## src/rtl/cond_logic.sv

```systemverilog
// Conditional-execution stage: holds the NZCV flags, evaluates the condition
// field against them, gates the write strobes and counts squashed instructions.
module cond_logic #(
   parameter int CNT_W = 16
) (
   input  logic             clk,
   input  logic             rst,
   input  logic             en,
   input  logic             instr_valid,
   input  logic [3:0]       Cond,
   input  logic [3:0]       ALUFlags,
   input  logic [1:0]       FlagW,
   input  logic             PCS,
   input  logic             RegW,
   input  logic             MemW,
   input  logic             NoWrite,
   output logic             CondEx,
   output logic             PCSrc,
   output logic             RegWrite,
   output logic             MemWrite,
   output logic [3:0]       Flags,
   output logic [CNT_W-1:0] squash_cnt
);

   logic [3:0]       flags_q, flags_d;
   logic [CNT_W-1:0] cnt_q, cnt_d;
   logic             n_flag, z_flag, c_flag, v_flag;
   logic             cond_ex;

   assign {n_flag, z_flag, c_flag, v_flag} = flags_q;

   // Evaluated against registered flags only, so an instruction never sees its own result.
   always_comb begin
      cond_ex = 1'b0;
      case (Cond)
         4'b0000: cond_ex = z_flag;
         4'b0001: cond_ex = ~z_flag;
         4'b0010: cond_ex = c_flag;
         4'b0011: cond_ex = ~c_flag;
         4'b0100: cond_ex = n_flag;
         4'b0101: cond_ex = ~n_flag;
         4'b0110: cond_ex = v_flag;
         4'b0111: cond_ex = ~v_flag;
         4'b1000: cond_ex = c_flag & ~z_flag;
         4'b1001: cond_ex = ~c_flag | z_flag;
         4'b1010: cond_ex = (n_flag == v_flag);
         4'b1011: cond_ex = (n_flag != v_flag);
         4'b1100: cond_ex = ~z_flag & (n_flag == v_flag);
         4'b1101: cond_ex = z_flag | (n_flag != v_flag);
         default: cond_ex = 1'b1;
      endcase
   end

   always_comb begin
      flags_d = flags_q;
      cnt_d   = cnt_q;
      if (en) begin
         if (FlagW[1] && cond_ex) flags_d[3:2] = ALUFlags[3:2];
         if (FlagW[0] && cond_ex) flags_d[1:0] = ALUFlags[1:0];
         if (instr_valid && !cond_ex && (cnt_q != {CNT_W{1'b1}}))
            cnt_d = cnt_q + 1'b1;
      end
   end

   always_ff @(posedge clk) begin
      if (rst) begin
         flags_q <= 4'b0000;
         cnt_q   <= '0;
      end else begin
         flags_q <= flags_d;
         cnt_q   <= cnt_d;
      end
   end

   assign CondEx     = cond_ex;
   assign PCSrc      = ~rst & PCS & cond_ex;
   assign RegWrite   = ~rst & RegW & cond_ex & ~NoWrite;
   assign MemWrite   = ~rst & MemW & cond_ex;
   assign Flags      = flags_q;
   assign squash_cnt = cnt_q;

endmodule

```

## config.mk

```make
export PLATFORM = ihp-sg13g2
export DESIGN_NAME = cond_logic
export DESIGN_NICKNAME = d
export VERILOG_FILES = /design/src/rtl/cond_logic.sv
export SDC_FILE = /design/constraint.sdc
export NUM_CORES = 1
export LEC_CHECK = 0
export BUFFER_PORTS_ARGS = -buffer_cell sg13g2_buf_4
export CELL_PAD_IN_SITES_DETAIL_PLACEMENT = 0
export CELL_PAD_IN_SITES_GLOBAL_PLACEMENT = 1
export CORE_ASPECT_RATIO = 1.4
export CORE_MARGIN = 20
export CORE_UTILIZATION = 37
export CTS_CLUSTER_DIAMETER = 30
export DETAILED_ROUTE_END_ITERATION = 16
export PLACE_DENSITY_LB_ADDON = 0.1
export SYNTH_ARGS = -nofsm -noshare
export SYNTH_HDL_FRONTEND = slang
export SYNTH_SLANG_ARGS = --single-unit
export TNS_END_PERCENT = 30
```

## constraint.sdc

```tcl
create_clock -name clk -period 1.35 [get_ports clk]
set_input_delay 0.2025 -clock clk [delete_from_list [all_inputs] [get_ports clk]]
set_output_delay 0.2025 -clock clk [all_outputs]
set_load 0.02 [all_outputs]
```

==> results of run 1 <==
==> worst register-to-register path, delay by kind of cell (launching register included) <==
kind,cells,stage delay [ns]
xor+xnor,1,0.15
compound gates,1,0.08
flops,1,0.19
simple gates,2,0.39
mux,2,0.35
buf+inv,2,0.19
==> logic make-up after synthesis <==
group / Yosys count
DFF: 20
buffers and inverters: 15
muxes: 17
AOI/OAI and AO/OA: 11
other: 1
xor gates and xnor gates: 3
and+or+nand+nor: 87
==> through the flow <==
step	setup slack, ns	utilization, %	power, W	hold slack [ns]	instances
after floorplan	-0.0241	-	0.000917	0.335	173
after global placement	-0.0595	54.6	0.000993	0.362	244
after detailed placement	-0.107	54.6	0.000997	0.364	244
after CTS	-0.171	60.2	0.00138	0.266	256
after global routing	-0.246	60.5	0.00142	0.266	257
final	-0.156	60.5	0.00137	0.272	257
==> final timing paths <==
check	start	end	slack (ns)	cells past startpoint
worst max-delay path	Flags[3]	MemWrite	-0.16	8
worst min-delay path	ALUFlags[1]	Flags[1]	0.27	3
worst max register to register	Flags[3]	squash_cnt[7]	-0.11	8
worst min register to register	squash_cnt[8]	squash_cnt[8]	0.38	2
==> metal layers <==
metal / vias up / track usage (%)
Metal2: 582 / 16.8
Metal1: 738 / -
Metal3: 16 / 7.27
Metal5: - / 0
Metal4: 0 / 0
==> state kept, by name, summed over array words and instances, names as in the netlist <==
register	cells
Flags	4
squash_cnt	16
==> placed cells by master (no fill, tap or decap), drive strengths merged, types with 2 or more instances in the layout <==
master	count
or3	2
xor2	2
nor3	10
nor2	16
and4	4
nor4	3
buf	92
nand2	6
dfrbpq	20
nand3	9
and2	5
o21ai	4
nor2b	18
tiehi	20
nand2b	2
a21oi	4
nand4	7
inv	7
and3	3
mux2	17
==> report_power, final <==
part	total [W]	internal, W	switching, W
Sequential	0.000812	0.000809	0.00000256
Combinational	0.000255	0.000149	0.000106
Clock	0.000307	0.000161	0.000146
Total	0.00137	0.00112	0.000255
==> final cells by class <==
type,instances,area (um2),area share [%]
Multi-Input combinational cell,118,1390,37.3
Timing Repair Buffer,84,1060,28.5
Sequential cell,20,983,26.5
Tie cell,20,145,3.91
Clock buffer,8,94.3,2.54
Inverter,7,43.5,1.17
==> timing repair <==
action,4_1_cts,5_1_grt
gates cloned,0,0
endpoints found under the setup margin,23,24
pin swaps,18,4
setup buffers,4,1
resized for setup,29,3
==> results.md, run 1 <==
Status:
- The flow ran to the end, but the final reports show violations.
- The checks that failed: setup timing.

Setup path:
- Data on the critical path arrives at its endpoint at 1.30 ns.
- The signal on the critical path passes through xnor2_1 -> mux2_1 -> a22oi_1 -> and4_2 -> buf_8 -> nor2_2 -> and2_1 -> buf_8.
- The critical path's top delay family is simple AND/OR/NAND/NOR gates.
- The critical path class is flop to primary output.
- The slowest stage of the critical path is the and4_2 cell.
- The endpoint type of the worst setup path is a primary output.
- The count of buffer and inverter cells on the critical path is 2.
- The largest fanout of any net on the critical path is 3.
- STA classifies the critical path startpoint as a flop.
- The data required time of the worst path is 1.15 ns.
- The most common cell type on the critical path is buf_8.
- For this run, the slowest stage of the critical path takes 0.21 ns.

Timing:
- Setup violations remaining at the end of the flow were counted as 23.
- The number of hold violations in the final report is 0.
- The worst path in the final design needs a cycle of 1.51 ns, including I/O delays and setup.
- The clock skew is 0.00698 ns.
- Setup repair after global routing could not meet its margin everywhere.
- The final count of pins violating max slew was 0.
- Adding up every negative setup slack in the final design gives -1.57 ns.
- Headroom to the max-slew limit came out at 89.0%.
- After layout, the worst setup slack is -0.156 ns.
- The fmax is 664 MHz.
- The slew at the pin closest to its max-slew limit is 0.276 ns.
- The ratio of final minimum period to clock period is 112%.
- The max-fanout violation count is 0.

Drt:
- Summing over every cut layer, the via total after detailed routing is 1336.
- The highest metal layer with signal wires is Metal4.
- The Metal2 wire length is 3620 um.
- The DRC marker count from the first detailed-route iteration is 53.
- The vias per cell is 5.20.
- The residual antenna-violating net count after detailed routing is 0.
- The count of TritonRoute iterations in the first routing pass is 4.
- The length of routed Metal4 wiring is 111 um.
- The count of unresolved DRC violations after routing is 0.
- The total detailed-routing wirelength is 5870 um.
- After detailed routing, the average wire length per cell comes to 22.8 um.
- The Metal3 wirelength from detailed routing is 2130 um.

GRT:
- The number of global-route vias before repair is 1334.
- The number of antenna violations at the first check in global routing is 0.
- Global routing used 5.75% of the available tracks.
- The sum of overflow across all layers after global routing is 0.
- Entering global routing, the biggest net connects 9 pins.
- The global-route wire length before repair is 8920 um.

Final layout:
- The layout-stage area growth over the synthesis result is 55.4%.
- The number of nets in the layout is 274.
- The post-route netlist has 30.4% of its cells at a drive strength greater than 1.
- Counting the fill cells in the layout gives 341.
- The antenna diode count is 0.
- The post-route cell area is 0.00371 mm2.

Clocking:
- The H-tree generated during clock tree synthesis spans 2 levels.
- The number of sinks handled by clock tree synthesis is 20.
- TritonCTS built the clock tree.
- The clock reaches the later pin of the worst-skew pair after 0.19 ns.
- The number of buffers inserted during clock tree synthesis is 5.
- The CTS clock-pin slew for the worst setup and hold paths is 0.04 ns.
- Clock tree synthesis selected as its root buffer the cell buf_4.
- The maximum buffer depth of the clock tree is 2.
- The number of hold-repair buffers added at the cts stage is 0.

Synth:
- The synthesized netlist contains 32 unique library cells.
- The portion of synthesized area spent on multiplexers is 12.9%.
- Summing the areas of all compound-gate instances in the mapped netlist gives 4.63% of the synthesized area.
- dfrbpq_1 takes more of the synthesized area than any other cell.
- Among all flip-flop cells after synthesis, the most frequent one is dfrbpq_1.
- The number of synthesized register bits is 20.
- The mean cell area of the mapped netlist is 15.5 um2.
- By area, the combinational part of the netlist is dominated by simple AND/OR/NAND/NOR gates.
- Of the total synthesized cell area, the portion taken by XOR and XNOR cells is 1.82%.
- The simple logic cell fraction of the synthesized area is 34.5%.
- The total standard cell area after synthesis is 0.00239 mm2.
- The cell count after synthesis came out at 154.
- The most frequently used cell type in the post-synthesis netlist is dfrbpq_1.
- By area the synthesized netlist is led by dfrbpq_1 41%, mux2_1 13%, nor2b_1 6.8%.
- The share of the Yosys chip area taken by registers is 41.0%.
- The synthesized design devotes to its leading area cell type 41.0% of total area.
- For this run, the number of Yosys warnings is 1.
- By count the netlist is led by 20 x dfrbpq_1, 18 x nor2b_1, 17 x mux2_1.

Placement:
- The total placed instance area is 0.00335 mm2.
- The congestion estimate from routability-driven global placement came to 0.478.
- The count of port buffers added during placement is 41.
- After legalization and detailed placement, the total HPWL measured 4780 um.

Pwr:
- The areal power density over the cells is 370 mW/mm2.
- IR analysis of the VDD net gives a maximum drop of 6210 uV.
- The analysis attributes to cell leakage a power of 175 nW.

Floorplanning:
- Once the floorplan was initialized, standard cells occupied 38.9% of the core.
- The floorplan step set the die width to 108 um.
- The flow inserted 0 tap cells.
- The die covers 0.0146 mm2.
- In this run the standard cell core region covers 0.00614 mm2.
- The total number of placement rows is 24.
- Measured along the y axis, the die boundary spans 135 um.
- The number of top-level pins is 42.

Worst hold path:
- The class of the tightest hold or removal check is input pin to flop.

Job:
- The number of max-cap violations is 0.
(Power assumes the default switching activity.)
==> run 2, diff against run 1 <==
--- a/config.mk
+++ b/config.mk
@@ -13,7 +13,7 @@
 export CORE_UTILIZATION = 37
 export CTS_CLUSTER_DIAMETER = 30
 export DETAILED_ROUTE_END_ITERATION = 16
-export PLACE_DENSITY_LB_ADDON = 0.1
+export PLACE_DENSITY = 0.78
 export SYNTH_ARGS = -nofsm -noshare
 export SYNTH_HDL_FRONTEND = slang
 export SYNTH_SLANG_ARGS = --single-unit
==> run 2 against run 1 <==
The flow still finishes with violations (setup timing); count of clock-buffer cells in the layout unchanged; clock skew shrank 0.0041 ns; sequential cell count is the same; register-to-register slack worse by 0.05 ns; maximum frequency down 1.4%; hold slack worse by 0.11 ns; largest cell class unchanged; critical path depth did not move.
==> results.md, run 2 (synthesis gave the netlist of run 1 again) <==
Status:
- The flow ran to the end, but the final reports show violations.
- The final reports fail on setup timing.

Floorplanning:
- The total number of placement rows is 24 (unchanged).
- The placeable core region is 0.00614 mm2 (unchanged).
- The x dimension of the die is 108 um (unchanged).
- The number of tap instances is 0 (unchanged).
- The starting density of the core is 38.9% (unchanged).
- The number of top-level pins is 42 (unchanged).
- The die outline area is 0.0146 mm2 (unchanged).
- The chip height is 135 um (unchanged).

Setup path:
- The worst setup path is launched from a flop.
- The critical path class is flop to primary output.
- Traced cell by cell, the critical path runs through xnor2_1 -> mux2_1 -> a22oi_1 -> and4_2 -> inv_2 -> buf_8 -> buf_16 -> buf_16.
- The largest fanout of any net on the critical path is 2 (-1).
- The slowest stage of the critical path is the and4_2 cell.
- The data required time of the worst path is 1.15 ns (about the same).
- The arrival time reported for the critical path endpoint is 1.33 ns (+0.03 ns).
- The critical path's largest stage delay is 0.22 ns (about the same).
- Counting stages on the worst path, the most repeated cell is buf_16.
- The count of buffer and inverter cells on the critical path is 4 (+2).
- On the critical path the largest part of the delay comes from buffers and inverters.
- The endpoint type of the worst setup path is a primary output.

Job:
- The number of max-cap violations is 0 (unchanged).

Clocking:
- The CTS clock-pin slew for the worst setup and hold paths is 0.04 ns (about the same).
- The number of sinks handled by clock tree synthesis is 20 (unchanged).
- The source-to-sink clock delay at the later pin of the worst-skew pair was 0.19 ns (about the same).
- The number of buffers inserted during clock tree synthesis came to 5 (unchanged).
- The tree is rooted in a buf_4.
- The maximum buffer depth of the clock tree is 2 (unchanged).
- The CTS tree is done.
- The H-tree depth reported by CTS is 2 (unchanged).

Final layout:
- The flip-flop count of the largest register, all copies and words added is 16 (unchanged).
- The antenna diode count is 0 (unchanged).
- The number of nets in the layout is 272 (-0.73%).
- The post-route cell area is 0.00371 mm2 (-0.20%).
- The utilization after layout is 60.3% (-0.12 points).
- The count of placed standard cells in the final layout, fillers left out is 255 (-0.78%).
- The most common cell after layout, fill and taps aside is buf_4.
- The area growth from synthesis to layout is 55.0%.
- In the layout the commonest cells are 45 x buf_4, 36 x buf_1, 20 x tiehi.
- The fraction of layout instances using a drive strength above 1 is 28.6% (-1.7 points).

Drt:
- The total detailed-routing wirelength is 5750 um (-2.0%).
- The vias per cell came to 5.23 (+0.63%).
- The residual antenna-violating net count after detailed routing is 0 (unchanged).
- The detailed-route via count is 1334 (-0.15%).
- The DRC marker count from the first detailed-route iteration was 78 (+47%).
- The count of unresolved DRC violations after routing came to 0 (unchanged).
- The average wire per standard cell is 22.6 um (-1.2%).
- The count of TritonRoute iterations in the first routing pass came to 4 (unchanged).

Pwr:
- The share of total power consumed by net switching came to 18.7% (+0.13 points).
- The total chip power is 0.00138 W (+0.35%).
- The areal power density over the cells is 372 mW/mm2 (+0.55%).
- The worst voltage drop across the vdd grid was 3220 uV (-48%).
- The net load switching power is 0.000257 W (+1.1%).
- The clock power share is 22.6% (+0.3 points).
- The internal power of the cells is 0.00112 W (+0.19%).
- The share of power burned in registers is 58.9% (-0.2 points).
- The power share of the combinational group is 18.5% (about the same).
- The standby leakage power is 177 nW (+0.83%).

Timing:
- The clock skew was 0.00286 ns (-0.00413 ns).
- Setup repair after global routing could not meet its margin everywhere.
- The minimum clock period is 1.53 ns (+0.0220 ns).
- The final worst-path setup slack came to -0.178 ns (-0.0220 ns).
- The fmax came to 654 MHz (-1.4%).
- The worst slew margin relative to its limit was 89.3% (+0.28 points).
- The max-fanout violation count is 0 (unchanged).
- The final count of pins violating max slew is 0 (unchanged).
- The number of hold violations in the final report is 0 (unchanged).
- The ratio of final minimum period to clock period is 113% (+1.6 points).
- The final-report setup violation count is 19 (-17%).
- The slew at the pin closest to its max-slew limit is 0.269 ns (-0.00713 ns).

GRT:
- The sum of overflow across all layers after global routing is 0 (unchanged).
- The global-route wire length before repair is 9270 um (+3.9%).
- The aggregate global-route resource usage is 5.92% (+0.17 points).
- The pin count of the biggest net entering global routing is 9 (unchanged).
- The number of global-route vias before repair was 1420 (+6.4%).
- The number of antenna violations at the first check in global routing is 0 (unchanged).

Placement:
- The final estimated routing congestion in global placement is 0.498 (+4.1%).
- The final HPWL from detailed placement is 4580 um (-4.2%).
- The count of placed standard cells including taps is 240 (-1.6%).
- The worst slack after detailed placement is -0.0873 ns (+0.0195 ns).
- The count of port buffers added during placement is 41 (unchanged).
- The total placed instance area is 0.00334 mm2 (-0.27%).

Worst hold path:
- The class of the tightest hold or removal check is input pin to flop.
## run 2: per-layer routing
layer	global-route usage, %	vias to the layer above	wire length (um)
Metal1	-	735	-
Metal2	17.2	576	3500
Metal3	7.46	23	2100
Metal4	0.0996	0	149
Metal5	0	-	0
## run 2: repair_timing
action                     4_1_cts  5_1_grt
setup endpoints to repair       24       24
setup buffers                    6        2
pin swaps                       21        2
gates resized for setup         23        3
hold buffers                     0        0
## run 2: path summary, 6_finish.rpt
check | cells past startpoint | start | slack (ns) | endpoint
worst max-delay path | 8 | Flags[0] | -0.18 | CondEx
worst min-delay path | 2 | rst | 0.16 | squash_cnt[0]
worst max register to register | 9 | Flags[0] | -0.16 | squash_cnt[7]
worst min register to register | 2 | squash_cnt[8] | 0.32 | squash_cnt[8]
## run 2: cell type report
type | instances | area (um2)
repair buffers | 82 | 1070
clock buffers | 8 | 94.3
multi-input cells | 118 | 1370
inverters | 7 | 39.9
flip-flops and latches | 20 | 983
tie cells | 20 | 145
fillers | 341 | 2430
## run 2: stage by stage
step	setup TNS (ns)	hold WS (ns)
2_1_floorplan	-0.169	0.335
3_3_place_gp	-0.189	0.300
3_5_place_dp	-0.954	0.305
4_1_cts	-2.54	0.158
5_1_grt	-3.77	0.161
6_report	-1.76	0.164
## run 2: power by group through the flow
stage	Sequential (W)	Combinational (W)	Clock (W)
floorplan	0.000828	0.0000893	0
global placement	0.000823	0.000169	0
detailed placement	0.000823	0.000174	0
CTS	0.000812	0.000249	0.000315
global route	0.000811	0.000272	0.000346
finish	0.000812	0.000255	0.000311
==> run 3, diff against run 2 <==
==> constraint.sdc (replaced) <==
create_clock -name clk -period 1.35 [get_ports clk]
set_input_delay 0.2025 -clock clk [delete_from_list [all_inputs] [get_ports clk]]
set_output_delay 0.2025 -clock clk [all_outputs]
set_load 0.005 [all_outputs]
==> run 3 against run 2 <==
The run still ends with setup timing unresolved; final cell count fell by 2.4%; die area did not move; critical endpoint unchanged; count of clock-buffer cells in the layout did not move; maximum frequency rose by 3.8%; setup slack improved by 0.056 ns; sequential cell count did not move; clock skew rose by 0.0052 ns; utilization fell by 2.0 points; via count rose by 1.6%; wire length fell by 1.7%; highest routed layer unchanged; first-iteration DRC count rose by 2.6%; critical path type unchanged.
==> results.md, run 3 (synthesis gave the netlist of run 1 again) <==
Final layout:
- The layout-stage area growth over the synthesis result is 50.0%.
- In the layout the commonest cells are 47 x buf_4, 27 x buf_1, 20 x tiehi.
- The fill cell total of the finished layout is 364 (+6.7%).
- The fraction of layout instances using a drive strength above 1 is 29.3% (+0.69 points).
- The count of placed standard cells in the final layout, fillers left out is 249 (-2.4%).
- The most common cell after layout, fill and taps aside is buf_4.
- The number of nets in the layout is 266 (-2.2%).
- The flip-flop count of the largest register, all copies and words added is 16 (unchanged).
- The antenna diode count is 0 (unchanged).

Setup path:
- The largest fanout of any net on the critical path is 5 (+3).
- The cell family contributing the most delay on the critical path is buffers and inverters.
- The worst setup path is launched from a flop.
- The data required time of the worst path is 1.15 ns (about the same).
- The arrival time reported for the critical path endpoint came to 1.27 ns (-0.06 ns).
- The count of buffer and inverter cells on the critical path is 4 (unchanged).
- The most common cell type on the critical path is buf_8.
- The critical path's largest stage delay is 0.21 ns (about the same).
- The setup path with the least slack is of type flop to primary output.
- The signal on the critical path passes through xnor2_1 -> mux2_1 -> a22oi_1 -> and4_2 -> inv_2 -> buf_8 -> buf_8 -> buf_4.
- The cell with the biggest individual delay on the critical path is and4_2.
- The endpoint type of the worst setup path is a primary output.

Drt:
- The count of unresolved DRC violations after routing is 0 (unchanged).
- The detailed-route via count came to 1356 (+1.6%).
- The count of TritonRoute iterations in the first routing pass is 4 (unchanged).
- The average wire per standard cell is 22.7 um (+0.72%).
- The vias per cell was 5.45 (+4.1%).
- The total detailed-routing wirelength is 5660 um (-1.7%).
- The residual antenna-violating net count after detailed routing is 0 (unchanged).
- The DRC marker count from the first detailed-route iteration is 80 (+2.6%).

Pwr:
- The areal power density over the cells is 375 mW/mm2 (+0.86%).
- The total chip power is 0.00135 W (-2.4%).
- The worst voltage drop across the vdd grid is 3530 uV (+9.6%).
- The standby leakage power is 178 nW (+0.83%).

Clocking:
- TritonCTS built the clock tree.
- CTS placed an instance of buf_4 at the clock tree root.
- The number of hold-repair buffers added at the cts stage is 0 (unchanged).
- The source-to-sink clock delay at the later pin of the worst-skew pair is 0.19 ns (about the same).
- The number of sinks handled by clock tree synthesis came to 20 (unchanged).
- The number of buffers inserted during clock tree synthesis is 5 (unchanged).
- The maximum buffer depth of the clock tree is 2 (unchanged).
- The CTS clock-pin slew for the worst setup and hold paths is 0.05 ns (about the same).
- The H-tree depth reported by CTS is 2 (unchanged).

Floorplanning:
- The x dimension of the die was 108 um (unchanged).
- The starting density of the core was 38.9% (unchanged).
- The number of top-level pins is 42 (unchanged).
- The placeable core region is 0.00614 mm2 (unchanged).
- The number of tap instances is 0 (unchanged).
- The chip height was 135 um (unchanged).
- The total number of placement rows came to 24 (unchanged).
- The die outline area is 0.0146 mm2 (unchanged).

Placement:
- The worst slack after detailed placement is -0.0936 ns (-0.00630 ns).
- The count of port buffers added during placement came to 41 (unchanged).
- The final HPWL from detailed placement is 4470 um (-2.4%).
- The count of placed standard cells including taps came to 236 (-1.7%).
- The final estimated routing congestion in global placement was 0.503 (+1.0%).

GRT:
- The pin count of the biggest net entering global routing is 9 (unchanged).
- The sum of overflow across all layers after global routing is 0 (unchanged).
- The number of antenna violations at the first check in global routing is 0 (unchanged).
- The aggregate global-route resource usage is 5.70% (-0.22 points).
- The number of global-route vias before repair is 1399 (-1.5%).
- The global-route wire length before repair is 8990 um (-3.0%).

Timing:
- Setup repair after global routing could not meet its margin everywhere.
- The worst slew margin relative to its limit is 89.5% (+0.21 points).
- The slew at the pin closest to its max-slew limit is 0.264 ns (-0.00517 ns).
- The final-report setup violation count came to 21 (+2).
- The minimum clock period came to 1.47 ns (-0.0564 ns).
- The final worst-path setup slack is -0.122 ns (+0.0564 ns).
- The clock skew was 0.00807 ns (+0.00521 ns).
- The max-fanout violation count is 0 (unchanged).
- The ratio of final minimum period to clock period is 109% (-4.2 points).
- The number of hold violations in the final report is 0 (unchanged).
- The final count of pins violating max slew is 0 (unchanged).
- The fmax is 679 MHz (+3.8%).

Status:
- The checks that failed: setup timing.
- The run finished, with violations left.

Worst hold path:
- The tightest min-delay check is of the input pin to flop type.

Job:
- The number of max-cap violations is 0 (unchanged).
## run 3: final cells by class
class                   count  area [um2]  area share (%)
flip-flops and latches     20         983            27.4
multi-input cells         118        1360            37.9
inverters                   7        39.9            1.11
clock buffers               8        94.3            2.63
repair buffers             76         962            26.8
tie cells                  20         145            4.05
## run 3: per-stage QoR
step	util [%]	cell area, um2	setup TNS, ns	hold slack, ns
2_1_floorplan	-	2550	0	0.282
3_3_place_gp	54.0	3310	-0.442	0.302
6_report	58.4	3580	-1.31	0.180
3_5_place_dp	54.0	3310	-0.817	0.325
4_1_cts	57.5	3530	-2.03	0.162
5_1_grt	58.4	3580	-3.77	0.166
## run 3: routing by layer
layer	wire (um)	share of wire, %	global-route usage, %
Metal5	0	0	0
Metal3	2130	38	7.69
Metal4	147	2.6	0.166
Metal2	3380	60	15.9
## run 3: timing repair
item,4_1_cts,5_1_grt
gates resized for setup,17,6
setup endpoints to repair,21,24
setup buffers,6,0
pin swaps,14,6
## run 3: path summary, 6_finish.rpt
path | cells past startpoint | start | slack (ns) | end
worst max register to register | 8 | Flags[0] | -0.09 | squash_cnt[7]
worst min register to register | 2 | squash_cnt[8] | 0.34 | squash_cnt[8]
worst min-delay path | 2 | rst | 0.18 | squash_cnt[2]
worst max-delay path | 8 | Flags[0] | -0.12 | CondEx
## run 3: power by group
group | internal [W] | switching (W)
Clock | 0.000162 | 0.000154
Sequential | 0.000809 | 0.00000286
Combinational | 0.000127 | 0.0000904
Total | 0.00110 | 0.000247
